<file path="src/rtl/and16_bist.sv">
`timescale 1ns/1ps
`default_nettype none
// ============================================================================
// Module   : and16_bist
// Purpose  : Self-test sequencer for a 16-bit bitwise AND unit; walks a fixed
//            vector set and reports pass/fail, error count and first failure.
// Revision : 1.0 - initial release
// ============================================================================
module and16_bist #(
    parameter int SETTLE       = 1,
    parameter bit STOP_ON_FAIL = 1'b0
) (
    input  logic        clk,
    input  logic        reset,
    input  logic        start,
    output logic [15:0] dut_a,
    output logic [15:0] dut_b,
    input  logic [15:0] dut_out,
    output logic        busy,
    output logic        done,
    output logic        pass,
    output logic [3:0]  err_count,
    output logic [2:0]  fail_index,
    output logic [15:0] fail_value
);

    typedef enum logic [2:0] {
        S_IDLE  = 3'd0,
        S_DRIVE = 3'd1,
        S_WAIT  = 3'd2,
        S_CHECK = 3'd3,
        S_DONE  = 3'd4
    } state_t;

    localparam logic [2:0] c_LAST_IDX    = 3'd5;
    localparam logic [2:0] c_NO_FAIL     = 3'd7;
    localparam logic [3:0] c_ERR_MAX     = 4'd15;
    localparam logic [3:0] c_SETTLE_LAST = 4'(SETTLE - 1);

    state_t      r_state, w_state_next;
    logic [2:0]  r_idx, w_idx_next;
    logic [3:0]  r_cnt, w_cnt_next;
    logic [15:0] r_a, w_a_next;
    logic [15:0] r_b, w_b_next;
    logic [3:0]  r_err, w_err_next;
    logic [2:0]  r_fidx, w_fidx_next;
    logic [15:0] r_fval, w_fval_next;
    logic        w_mismatch;
    logic [31:0] w_first_vec;
    logic [31:0] w_next_vec;

    // Operand pairs packed as {a, b}; the expected result is never stored.
    function automatic logic [31:0] rom_vec(input logic [2:0] idx);
        case (idx)
            3'd0:    rom_vec = {16'h0000, 16'h0000};
            3'd1:    rom_vec = {16'h0000, 16'hFFFF};
            3'd2:    rom_vec = {16'hFFFF, 16'hFFFF};
            3'd3:    rom_vec = {16'hAAAA, 16'h5555};
            3'd4:    rom_vec = {16'h3CC3, 16'h0FF0};
            3'd5:    rom_vec = {16'h1234, 16'h9876};
            default: rom_vec = 32'h0;
        endcase
    endfunction

    assign w_first_vec = rom_vec(3'd0);
    assign w_next_vec  = rom_vec(r_idx + 3'd1);
    assign w_mismatch  = (dut_out != (r_a & r_b));

    always_comb begin
        w_state_next = r_state;
        w_idx_next   = r_idx;
        w_cnt_next   = r_cnt;
        w_a_next     = r_a;
        w_b_next     = r_b;
        w_err_next   = r_err;
        w_fidx_next  = r_fidx;
        w_fval_next  = r_fval;
        case (r_state)
            S_IDLE, S_DONE: begin
                if (start) begin
                    w_state_next = S_DRIVE;
                    w_idx_next   = 3'd0;
                    w_cnt_next   = 4'd0;
                    w_a_next     = w_first_vec[31:16];
                    w_b_next     = w_first_vec[15:0];
                    w_err_next   = 4'd0;
                    w_fidx_next  = c_NO_FAIL;
                    w_fval_next  = 16'h0000;
                end
            end
            S_DRIVE: begin
                w_state_next = S_WAIT;
                w_cnt_next   = 4'd0;
            end
            S_WAIT: begin
                if (r_cnt == c_SETTLE_LAST) begin
                    w_state_next = S_CHECK;
                end else begin
                    w_cnt_next = r_cnt + 4'd1;
                end
            end
            S_CHECK: begin
                if (w_mismatch) begin
                    if (r_err != c_ERR_MAX) begin
                        w_err_next = r_err + 4'd1;
                    end
                    if (r_fidx == c_NO_FAIL) begin
                        w_fidx_next = r_idx;
                        w_fval_next = dut_out;
                    end
                end
                if ((w_mismatch && STOP_ON_FAIL) || (r_idx == c_LAST_IDX)) begin
                    w_state_next = S_DONE;
                end else begin
                    w_state_next = S_DRIVE;
                    w_idx_next   = r_idx + 3'd1;
                    w_a_next     = w_next_vec[31:16];
                    w_b_next     = w_next_vec[15:0];
                end
            end
            default: w_state_next = S_IDLE;
        endcase
    end

    always_ff @(posedge clk) begin
        if (reset) begin
            r_state <= S_IDLE;
            r_idx   <= 3'd0;
            r_cnt   <= 4'd0;
            r_a     <= 16'h0000;
            r_b     <= 16'h0000;
            r_err   <= 4'd0;
            r_fidx  <= c_NO_FAIL;
            r_fval  <= 16'h0000;
        end else begin
            r_state <= w_state_next;
            r_idx   <= w_idx_next;
            r_cnt   <= w_cnt_next;
            r_a     <= w_a_next;
            r_b     <= w_b_next;
            r_err   <= w_err_next;
            r_fidx  <= w_fidx_next;
            r_fval  <= w_fval_next;
        end
    end

    assign dut_a      = r_a;
    assign dut_b      = r_b;
    assign busy       = (r_state == S_DRIVE) || (r_state == S_WAIT) || (r_state == S_CHECK);
    assign done       = (r_state == S_DONE);
    assign pass       = done && (r_err == 4'd0);
    assign err_count  = r_err;
    assign fail_index = r_fidx;
    assign fail_value = r_fval;

endmodule
`default_nettype wire

</file>
<file path="config.mk">
export PLATFORM = ihp-sg13g2
export DESIGN_NAME = and16_bist
export DESIGN_NICKNAME = d
export VERILOG_FILES = /design/src/rtl/and16_bist.sv
export SDC_FILE = /design/constraint.sdc
export NUM_CORES = 1
export LEC_CHECK = 0
export BUFFER_PORTS_ARGS = -buffer_cell sg13g2_buf_2
export CAP_MARGIN = 15
export CELL_PAD_IN_SITES_DETAIL_PLACEMENT = 1
export CELL_PAD_IN_SITES_GLOBAL_PLACEMENT = 2
export CORE_UTILIZATION = 35
export CTS_CLUSTER_SIZE = 8
export DETAILED_ROUTE_END_ITERATION = 8
export HOLD_SLACK_MARGIN = 0.08
export PLACE_DENSITY_LB_ADDON = 0.05
export SYNTH_ARGS = -nofsm -noshare
export SYNTH_HDL_FRONTEND = slang
export SYNTH_SLANG_ARGS = --single-unit
</file>
<file path="constraint.sdc">
create_clock -name clk -period 1.75 [get_ports clk]
set_input_delay 0.35 -clock clk [delete_from_list [all_inputs] [get_ports clk]]
set_output_delay 0.35 -clock clk [all_outputs]
set_load 0.01 [all_outputs]
</file>
==> impl_metrics.ini, run 1 <==
[yosys]
syn_area_um2 = 5310
synth_top_area_frac = 0.443
synthCells = 350
syn_area_per_cell_um2 = 15.2
synth_warnings = 1
yosys-top-cells-count = dfrbpq_1, buf_1, nor2b_1
synth_most_common_cell = dfrbpq_1
yosysSeqAreaShare = 0.443
synthTopCellsByArea = dfrbpq_1, mux2_1, buf_1, nor2b_1, nor3_1
synth.distinct_cells = 28
ys_ff_latch = 48
yosysTopAreaCell = dfrbpq_1
synth_top_flop_cell = dfrbpq_1

[routing]
drt_first_pass_iters = 4
drc_errors = 0
routed-via-count = 2674
post_drt_wl_per_cell_um = 26.2
ant_nets = 0
first_iter_violations = 100
routed_wl_mm = 12.5
viasPerCell = 5.58

[sta]
clock_skew_ns = 0.00502
hold_ws_ns = 0.344
final_max_slew_viol_count = 0
fin_crit_ns = 1.63
slew_headroom = 0.845
drv_fanout = 0
tightest_slew_ns = 0.389
tns_ns = 0
fin_crit_sh = 0.930
max_freq_mhz = 614
rsz0062_at_grt = false
hold_viol_final = 0
report.final.setup_viol = 0
setup_ws_ns = 0.122

[floorplanning]
die_height_um = 158
core_area_um2 = 14900
start_util = 0.358
rows = 32
die_width_um = 158
dieArea_um2 = 25000
tap_cells = 0
ios = 77

[cells_and_area]
final_util = 0.432
drive_gt1_frac = 0.188
syn_to_final_growth_pct = 20.9
nets = 500
fin_area_um2 = 6420
stdcell_count = 479
antennaDiodeCount = 0

[placed_design]
dp_slack_ns = 0.0614
placed_cells = 470
placedInstanceArea_um2 = 6290
gp_congestion = 0.470
port_buffers = 76
hpwl_mm = 10.3

[power_and_ir_drop]
powerDensity_nw_per_um2 = 362
leakage_nw = 505
finalPower_mw = 2.32
peakVddDrop_mv = 3.93

[cts]
clk_path_buf_depth = 2
cts_root_buf = buf_4
htreeDepth = 3
cts_num_sinks = 48
cts_tree = built
numCtsBuffers = 9
hold_buffers = 0
cts.reportedPaths.clkPinSlew_ns = 0.05
clk_latency_ns = 0.23
cts_setup_buffers = 0
cts-resized-gates = 0

[min_path]
hp-class = flop to flop

[run_status]
outcome = finished, final reports clean

[worst_setup_path]
critPathSlowestCell = dfrbpq_1
crit_path_max_incr_delay_ns = 0.24
end_kind = flop
path_common_cell = and4_1
worst-path-max-fanout = 7
crit_buf_inv = 1
start_kind = flop
path_delay_family = simple AND/OR/NAND/NOR gates
required_ns = 1.86
crit_chain = nand3b_1 > a221oi_1 > and4_1 > and4_1 > a22oi_1 > buf_1 > mux2_1
criticalPathCategory = flop to flop
cp_data_arrival_time_ns = 1.74

[global_route]
gr-total-overflow = 0
antenna_found_initial = 0
grt_pass1_wl_mm = 19.7
grt_pass1_vias = 2922
grt_max_degree = 9
grtUsageTotal = 0.0699

[job]
maxCapViolCount = 0
==> layout by cell type (no fill, tap or decap), drive strengths merged <==
cell / count
a21o: 7
a21oi: 18
a221oi: 6
a22oi: 15
and2: 11
and3: 1
and4: 3
buf: 120
dfrbpq: 48
inv: 21
mux2: 20
nand2: 15
nand2b: 11
nand3: 15
nand3b: 3
nand4: 12
nor2: 23
nor2b: 24
nor3: 22
nor4: 2
o21ai: 19
or2: 4
tiehi: 48
xnor2: 9
xor2: 2
==> worst register-to-register path: cells and delay by family, from the launching register on <==
family                 cells  stage delay [ns]
and+or+nand+nor            3             0.67
AOI/OAI and AO/OA          2             0.27
buffers and inverters      1             0.19
muxes                      1             0.16
DFF                        1             0.24
==> cells by family after synthesis <==
group,after synthesis,synth area share
buffers and inverters,59,0.0833
AO/OA/AOI/OAI,65,0.127
AND/OR/NAND/NOR,146,0.248
multiplexers,20,0.0683
other,1,0.00137
XOR/XNOR,11,0.0300
flip-flops,48,0.443
==> where the power goes <==
| part | total, mW | internal, mW | switching [mW] |
|---|---|---|---|
| combinational | 0.360 | 0.155 | 0.205 |
| sequential | 1.54 | 1.52 | 0.0230 |
| clock | 0.426 | 0.189 | 0.236 |
==> registers in the layout (all words and copies together) (netlist names) <==
register	flops
fail_value	16
dut_b	8
dut_a	7
err_count	4
r_cnt	4
fail_index	3
r_idx	3
r_state	3
==> routing by layer <==
| metal | wire, µm | vias up | global-route usage |
|---|---|---|---|
| Metal5 | 0 | - | 0 |
| Metal4 | 91 | 0 | 0 |
| Metal3 | 5340 | 28 | 0.106 |
| Metal2 | 7110 | 1194 | 0.182 |
| Metal1 | - | 1452 | - |
==> worst paths after layout <==
| path | startpoint | endpoint | slack (ns) | cells after the start |
|---|---|---|---|---|
| worst max register to register | r_state[2] | fail_value[5] | 0.12 | 7 |
| worst min register to register | dut_a[12] | dut_a[12] | 0.34 | 2 |
| worst max-delay path | r_state[2] | fail_value[5] | 0.12 | 7 |
| worst min-delay path | dut_a[12] | dut_a[12] | 0.34 | 2 |
==> final cells by class <==
cell class	instances	area [µm²]
repair buffers	111	965
inverters	21	114
tie cells	48	348
flip-flops and latches	48	2350
clock buffers	9	131
multi-input cells	242	2510
fillers	1103	8440
(Power assumes the default switching activity.)
==> run 2: changes to the inputs <==
ABC_AREA = 1   (was unset)
CAP_MARGIN = unset   (was 15)
CORE_ASPECT_RATIO = 0.5   (was unset)
CORE_UTILIZATION = 33   (was 35)
==> impl_metrics.ini, run 2 <==
[cts]
numCtsBuffers = 9
cts-resized-gates = 0
cts_num_sinks = 48
cts_root_buf = buf_8
cts.reportedPaths.clkPinSlew_ns = 0.03
htreeDepth = 3
cts_setup_buffers = 0
clk_path_buf_depth = 2
clk_latency_ns = 0.18
hold_buffers = 0
cts_tree = built

[power_and_ir_drop]
leakage_nw = 491
peakVddDrop_mv = 5.30
finalPower_mw = 2.82
powerDensity_nw_per_um2 = 454

[yosys]
synth_warnings = 1
synth_top_flop_cell = dfrbpq_1
yosys-top-cells-count = nand2_1, dfrbpq_1, nor2_1
syn_area_per_cell_um2 = 13.4
yosysSeqAreaShare = 0.467
synth.distinct_cells = 26
ys_ff_latch = 48
syn_area_um2 = 5030
synth_most_common_cell = nand2_1
synthCells = 377
yosysTopAreaCell = dfrbpq_1
synth_top_area_frac = 0.467
synthTopCellsByArea = dfrbpq_1, nand2_1, nor2_1, a21oi_1, buf_1

[placed_design]
hpwl_mm = 10.5
gp_congestion = 0.487
port_buffers = 76

[global_route]
grt_pass1_vias = 2904
grt_pass1_wl_mm = 19.6
grtUsageTotal = 0.0688
grt_max_degree = 9
antenna_found_initial = 0
gr-total-overflow = 0

[worst_setup_path]
path_common_cell = nand2_1
worst-path-max-fanout = 7
crit_path_max_incr_delay_ns = 0.22
criticalPathCategory = flop to flop
cp_data_arrival_time_ns = 1.58
r2r_start = dut_a[10]
startpoint = dut_a[10]
path_delay_family = simple AND/OR/NAND/NOR gates
worst-path-stages = 13
required_ns = 1.81
crit_buf_inv = 2
r2r_cells = 13
worstReg2RegEnd = fail_value[14]
crit_end = fail_value[14]
critPathSlowestCell = dfrbpq_1
end_kind = flop
crit_chain = buf_1 > nand2_1 > nand2_1 > nand2_1 > nor2_1 > nand3_1 > nor2b_1 > nand2_1 > nand2_1 > nor2b_2 > buf_1 > nor2_1 > nor2_1
start_kind = flop
r2r_slack_ns = 0.22

[floorplanning]
dieArea_um2 = 25700
ios = 77
core_area_um2 = 14500
die_height_um = 122
start_util = 0.347
die_width_um = 210
rows = 22
tap_cells = 0

[routing]
ant_nets = 0
routed-via-count = 2620
wl_metal4_um = 76
drt_first_pass_iters = 4
drt-metal2-wl_mm = 6.63
dr_wl_metal3_mm = 5.77
drc_errors = 0
viasPerCell = 5.22
first_iter_violations = 120
post_drt_wl_per_cell_um = 24.8
routed_wl_mm = 12.5

[sta]
hold_viol_final = 0
hold_ws_ns = 0.305
rsz0062_at_grt = false
tightest_slew_ns = 0.324
final_max_slew_viol_count = 0
max_freq_mhz = 655
drv_fanout = 0
fin_crit_sh = 0.872
report.final.setup_viol = 0
slew_headroom = 0.871
fin_crit_ns = 1.53
clock_skew_ns = 0.00399
tns_ns = 0

[min_path]
hp-class = flop to flop
min_from = fail_value[6]

[cells_and_area]
nets = 523
antennaDiodeCount = 0
final_common_cell = nand2_1
drive_gt1_frac = 0.185
syn_to_final_growth_pct = 23.2
layout_common_cells = nand2_1, buf_2, dfrbpq_1, tiehi, nor2_1
largest_reg_flops = 16

[run_status]
outcome = finished, final reports clean

[job]
maxCapViolCount = 0
-- run 2: cell count changes after synthesis, sizes merged, moves of 10 or more --
cell   before  now
nor3       22    7
nor2       23   48
nor2b      24   11
o21ai      19    6
a22oi      15    5
and2       11    1
mux2       20    0
nand2      15  108
-- run 2: cell type report --
type,count,area [µm²]
sequential,48,2350
inverter,30,167
tie,48,348
clock buffer,9,212
multi-input combinational,265,2240
timing repair buffer,102,882
fill,1099,8280
-- run 2: kinds of logic after synthesis --
family | share of synthesized area
buf+inv | 0.0858
other cells | 0.00144
flops | 0.467
xor+xnor | 0.0317
compound gates | 0.0728
simple gates | 0.341
-- run 2: worst min path at each step --
stage	depth (start not counted)	slack, ns	endpoint
after global routing	2	0.33	fail_value[3]
final	2	0.30	fail_value[6]
after detailed placement	2	0.30	fail_value[7]
after floorplan	2	0.28	r_cnt[2]
after CTS	2	0.31	fail_value[7]
after global placement	2	0.30	fail_value[6]
-- run 2: power breakdown --
part | internal, mW | switching, mW
registers | 1.62 | 0.0508
logic | 0.197 | 0.291
clock network | 0.378 | 0.282
total | 2.19 | 0.625
-- run 2: metal layers --
metal   GRT usage  vias up  share of wire
Metal1          -     1435              -
Metal2      0.167     1173           0.53
Metal3      0.116       12           0.46
Metal4          0        0         0.0061
Metal5          0        -              0
-- run 2: stage by stage --
stage                     std cells  setup slack [ns]  instance area [µm²]   util
after floorplan                 424             0.547                 5380      -
after global placement          493             0.271                 5990  0.414
after detailed placement        493             0.210                 5990  0.414
after CTS                       502             0.215                 6210  0.428
after global routing            502           0.00617                 6210  0.428
final                           502             0.224                 6210  0.428
-- run 2: worst reg2reg max path: stages, from the launching register on --
cell and delay, ns:
dfrbpq_1 0.22, buf_1 0.16, nand2_1 0.07, nand2_1 0.04
nand2_1 0.06, nor2_1 0.08, nand3_1 0.09, nor2b_1 0.07
nand2_1 0.17, nand2_1 0.08, nor2b_2 0.08, buf_1 0.14
nor2_1 0.10, nor2_1 0.06
==> run 3: changes to the inputs <==
GPL_ROUTABILITY_DRIVEN = 0   (was unset)
PLACE_DENSITY_LB_ADDON = 0.1   (was 0.05)
==> impl_metrics.ini, run 3 (synthesized netlist as in run 2, its figures left out) <==
[placed_design]
placed_cells = 495
placedInstanceArea_um2 = 6010
port_buffers = 76
hpwl_mm = 10.4

[power_and_ir_drop]
peakVddDrop_mv = 16.5
leakage_nw = 493
powerDensity_nw_per_um2 = 454

[routing]
wl_metal4_um = 52
drc_errors = 0
drt-metal2-wl_mm = 6.65
drt_first_pass_iters = 4
top_layer = Metal4
routed_wl_mm = 12.5
post_drt_wl_per_cell_um = 24.8
dr_wl_metal3_mm = 5.79
viasPerCell = 5.20
first_iter_violations = 83
ant_nets = 0
routed-via-count = 2623

[cts]
cts-resized-gates = 0
cts.reportedPaths.clkPinSlew_ns = 0.03
clk_path_buf_depth = 2
cts_setup_buffers = 0
cts_root_buf = buf_8
htreeDepth = 3
clk_latency_ns = 0.18
cts_tree = built
cts_num_sinks = 48
numCtsBuffers = 9
hold_buffers = 0

[floorplanning]
start_util = 0.347
dieArea_um2 = 25700
core_area_um2 = 14500
tap_cells = 0
rows = 22
ios = 77
die_width_um = 210
die_height_um = 122

[sta]
final_max_slew_viol_count = 0
clock_skew_ns = 0.00288
rsz0062_at_grt = false
hold_viol_final = 0
fin_crit_sh = 0.836
slew_headroom = 0.877
max_freq_mhz = 683
fin_crit_ns = 1.46
drv_fanout = 0
report.final.setup_viol = 0
tns_ns = 0
tightest_slew_ns = 0.309

[job]
maxCapViolCount = 0

[global_route]
grt_pass1_vias = 2910
grtUsageTotal = 0.0674
gr-total-overflow = 0
grt_max_degree = 9
antenna_found_initial = 0
grt_pass1_wl_mm = 19.4

[worst_setup_path]
worst-path-max-fanout = 8
start_kind = flop
r2r_slack_ns = 0.29
critPathSlowestCell = nand3_1
crit_path_max_incr_delay_ns = 0.29
criticalPathCategory = flop to flop
crit_buf_inv = 2
end_kind = flop
required_ns = 1.81
crit_chain = buf_1 > nand3_1 > nand2_1 > nor2_1 > nand3_1 > nor2b_1 > nand2_1 > buf_1 > nand3_1 > nand2_1 > nand2_1 > nor2b_1
cp_data_arrival_time_ns = 1.52
path_delay_family = simple AND/OR/NAND/NOR gates
path_common_cell = nand2_1

[cells_and_area]
antennaDiodeCount = 0
drive_gt1_frac = 0.183
multiInputGateArea_um2 = 2240
final_common_cell = nand2_1
syn_to_final_growth_pct = 23.5
seq_area_um2 = 2350
nets = 525
num-fill-cells = 1100
largest_reg_flops = 16
layout_common_cells = nand2_1, buf_2, dfrbpq_1, tiehi, nor2_1
stdcell_count = 504
final_util = 0.429
fin_area_um2 = 6220

[run_status]
outcome = finished, final reports clean

[min_path]
hp-class = flop to flop
==> run 3: stage by stage <==
step	power (mW)	hold WS (ns)	setup slack, ns
2_1_floorplan	1.97	0.281	0.547
3_3_place_gp	2.17	0.300	0.287
3_5_place_dp	2.18	0.299	0.214
4_1_cts	2.86	0.308	0.250
5_1_grt	2.97	0.326	0.0863
6_report	2.82	0.308	0.286
==> run 3: worst paths after layout <==
check,depth (start not counted),endpoint,start
max,12,fail_value[5],dut_a[10]
min,2,r_cnt[2],r_cnt[2]
max reg2reg,12,fail_value[5],dut_a[10]
min reg2reg,2,r_cnt[2],r_cnt[2]
==> run 3: area by class of cell <==
class | instances | share of cell area
flip-flops and latches | 48 | 0.378
clock buffers | 9 | 0.0341
tie cells | 48 | 0.0560
repair buffers | 104 | 0.144
inverters | 30 | 0.0268
multi-input cells | 265 | 0.361
==> run 3: worst register-to-register path, delay by kind of cell (launching register included) <==
family	cells	stage delay [ns]
flip-flops	1	0.23
AND/OR/NAND/NOR	10	0.82
buffers and inverters	2	0.28
==> run 3: metal layers <==
metal   track usage  vias up
Metal1            -     1435
Metal2        0.163     1178
Metal3        0.114       10
Metal4            0        0
Metal5            0        -
==> run 3: power breakdown <==
group          switching, mW  total (mW)  internal [mW]
Clock                  0.285       0.664          0.378
Combinational          0.296       0.492          0.196
Sequential            0.0470        1.67           1.62
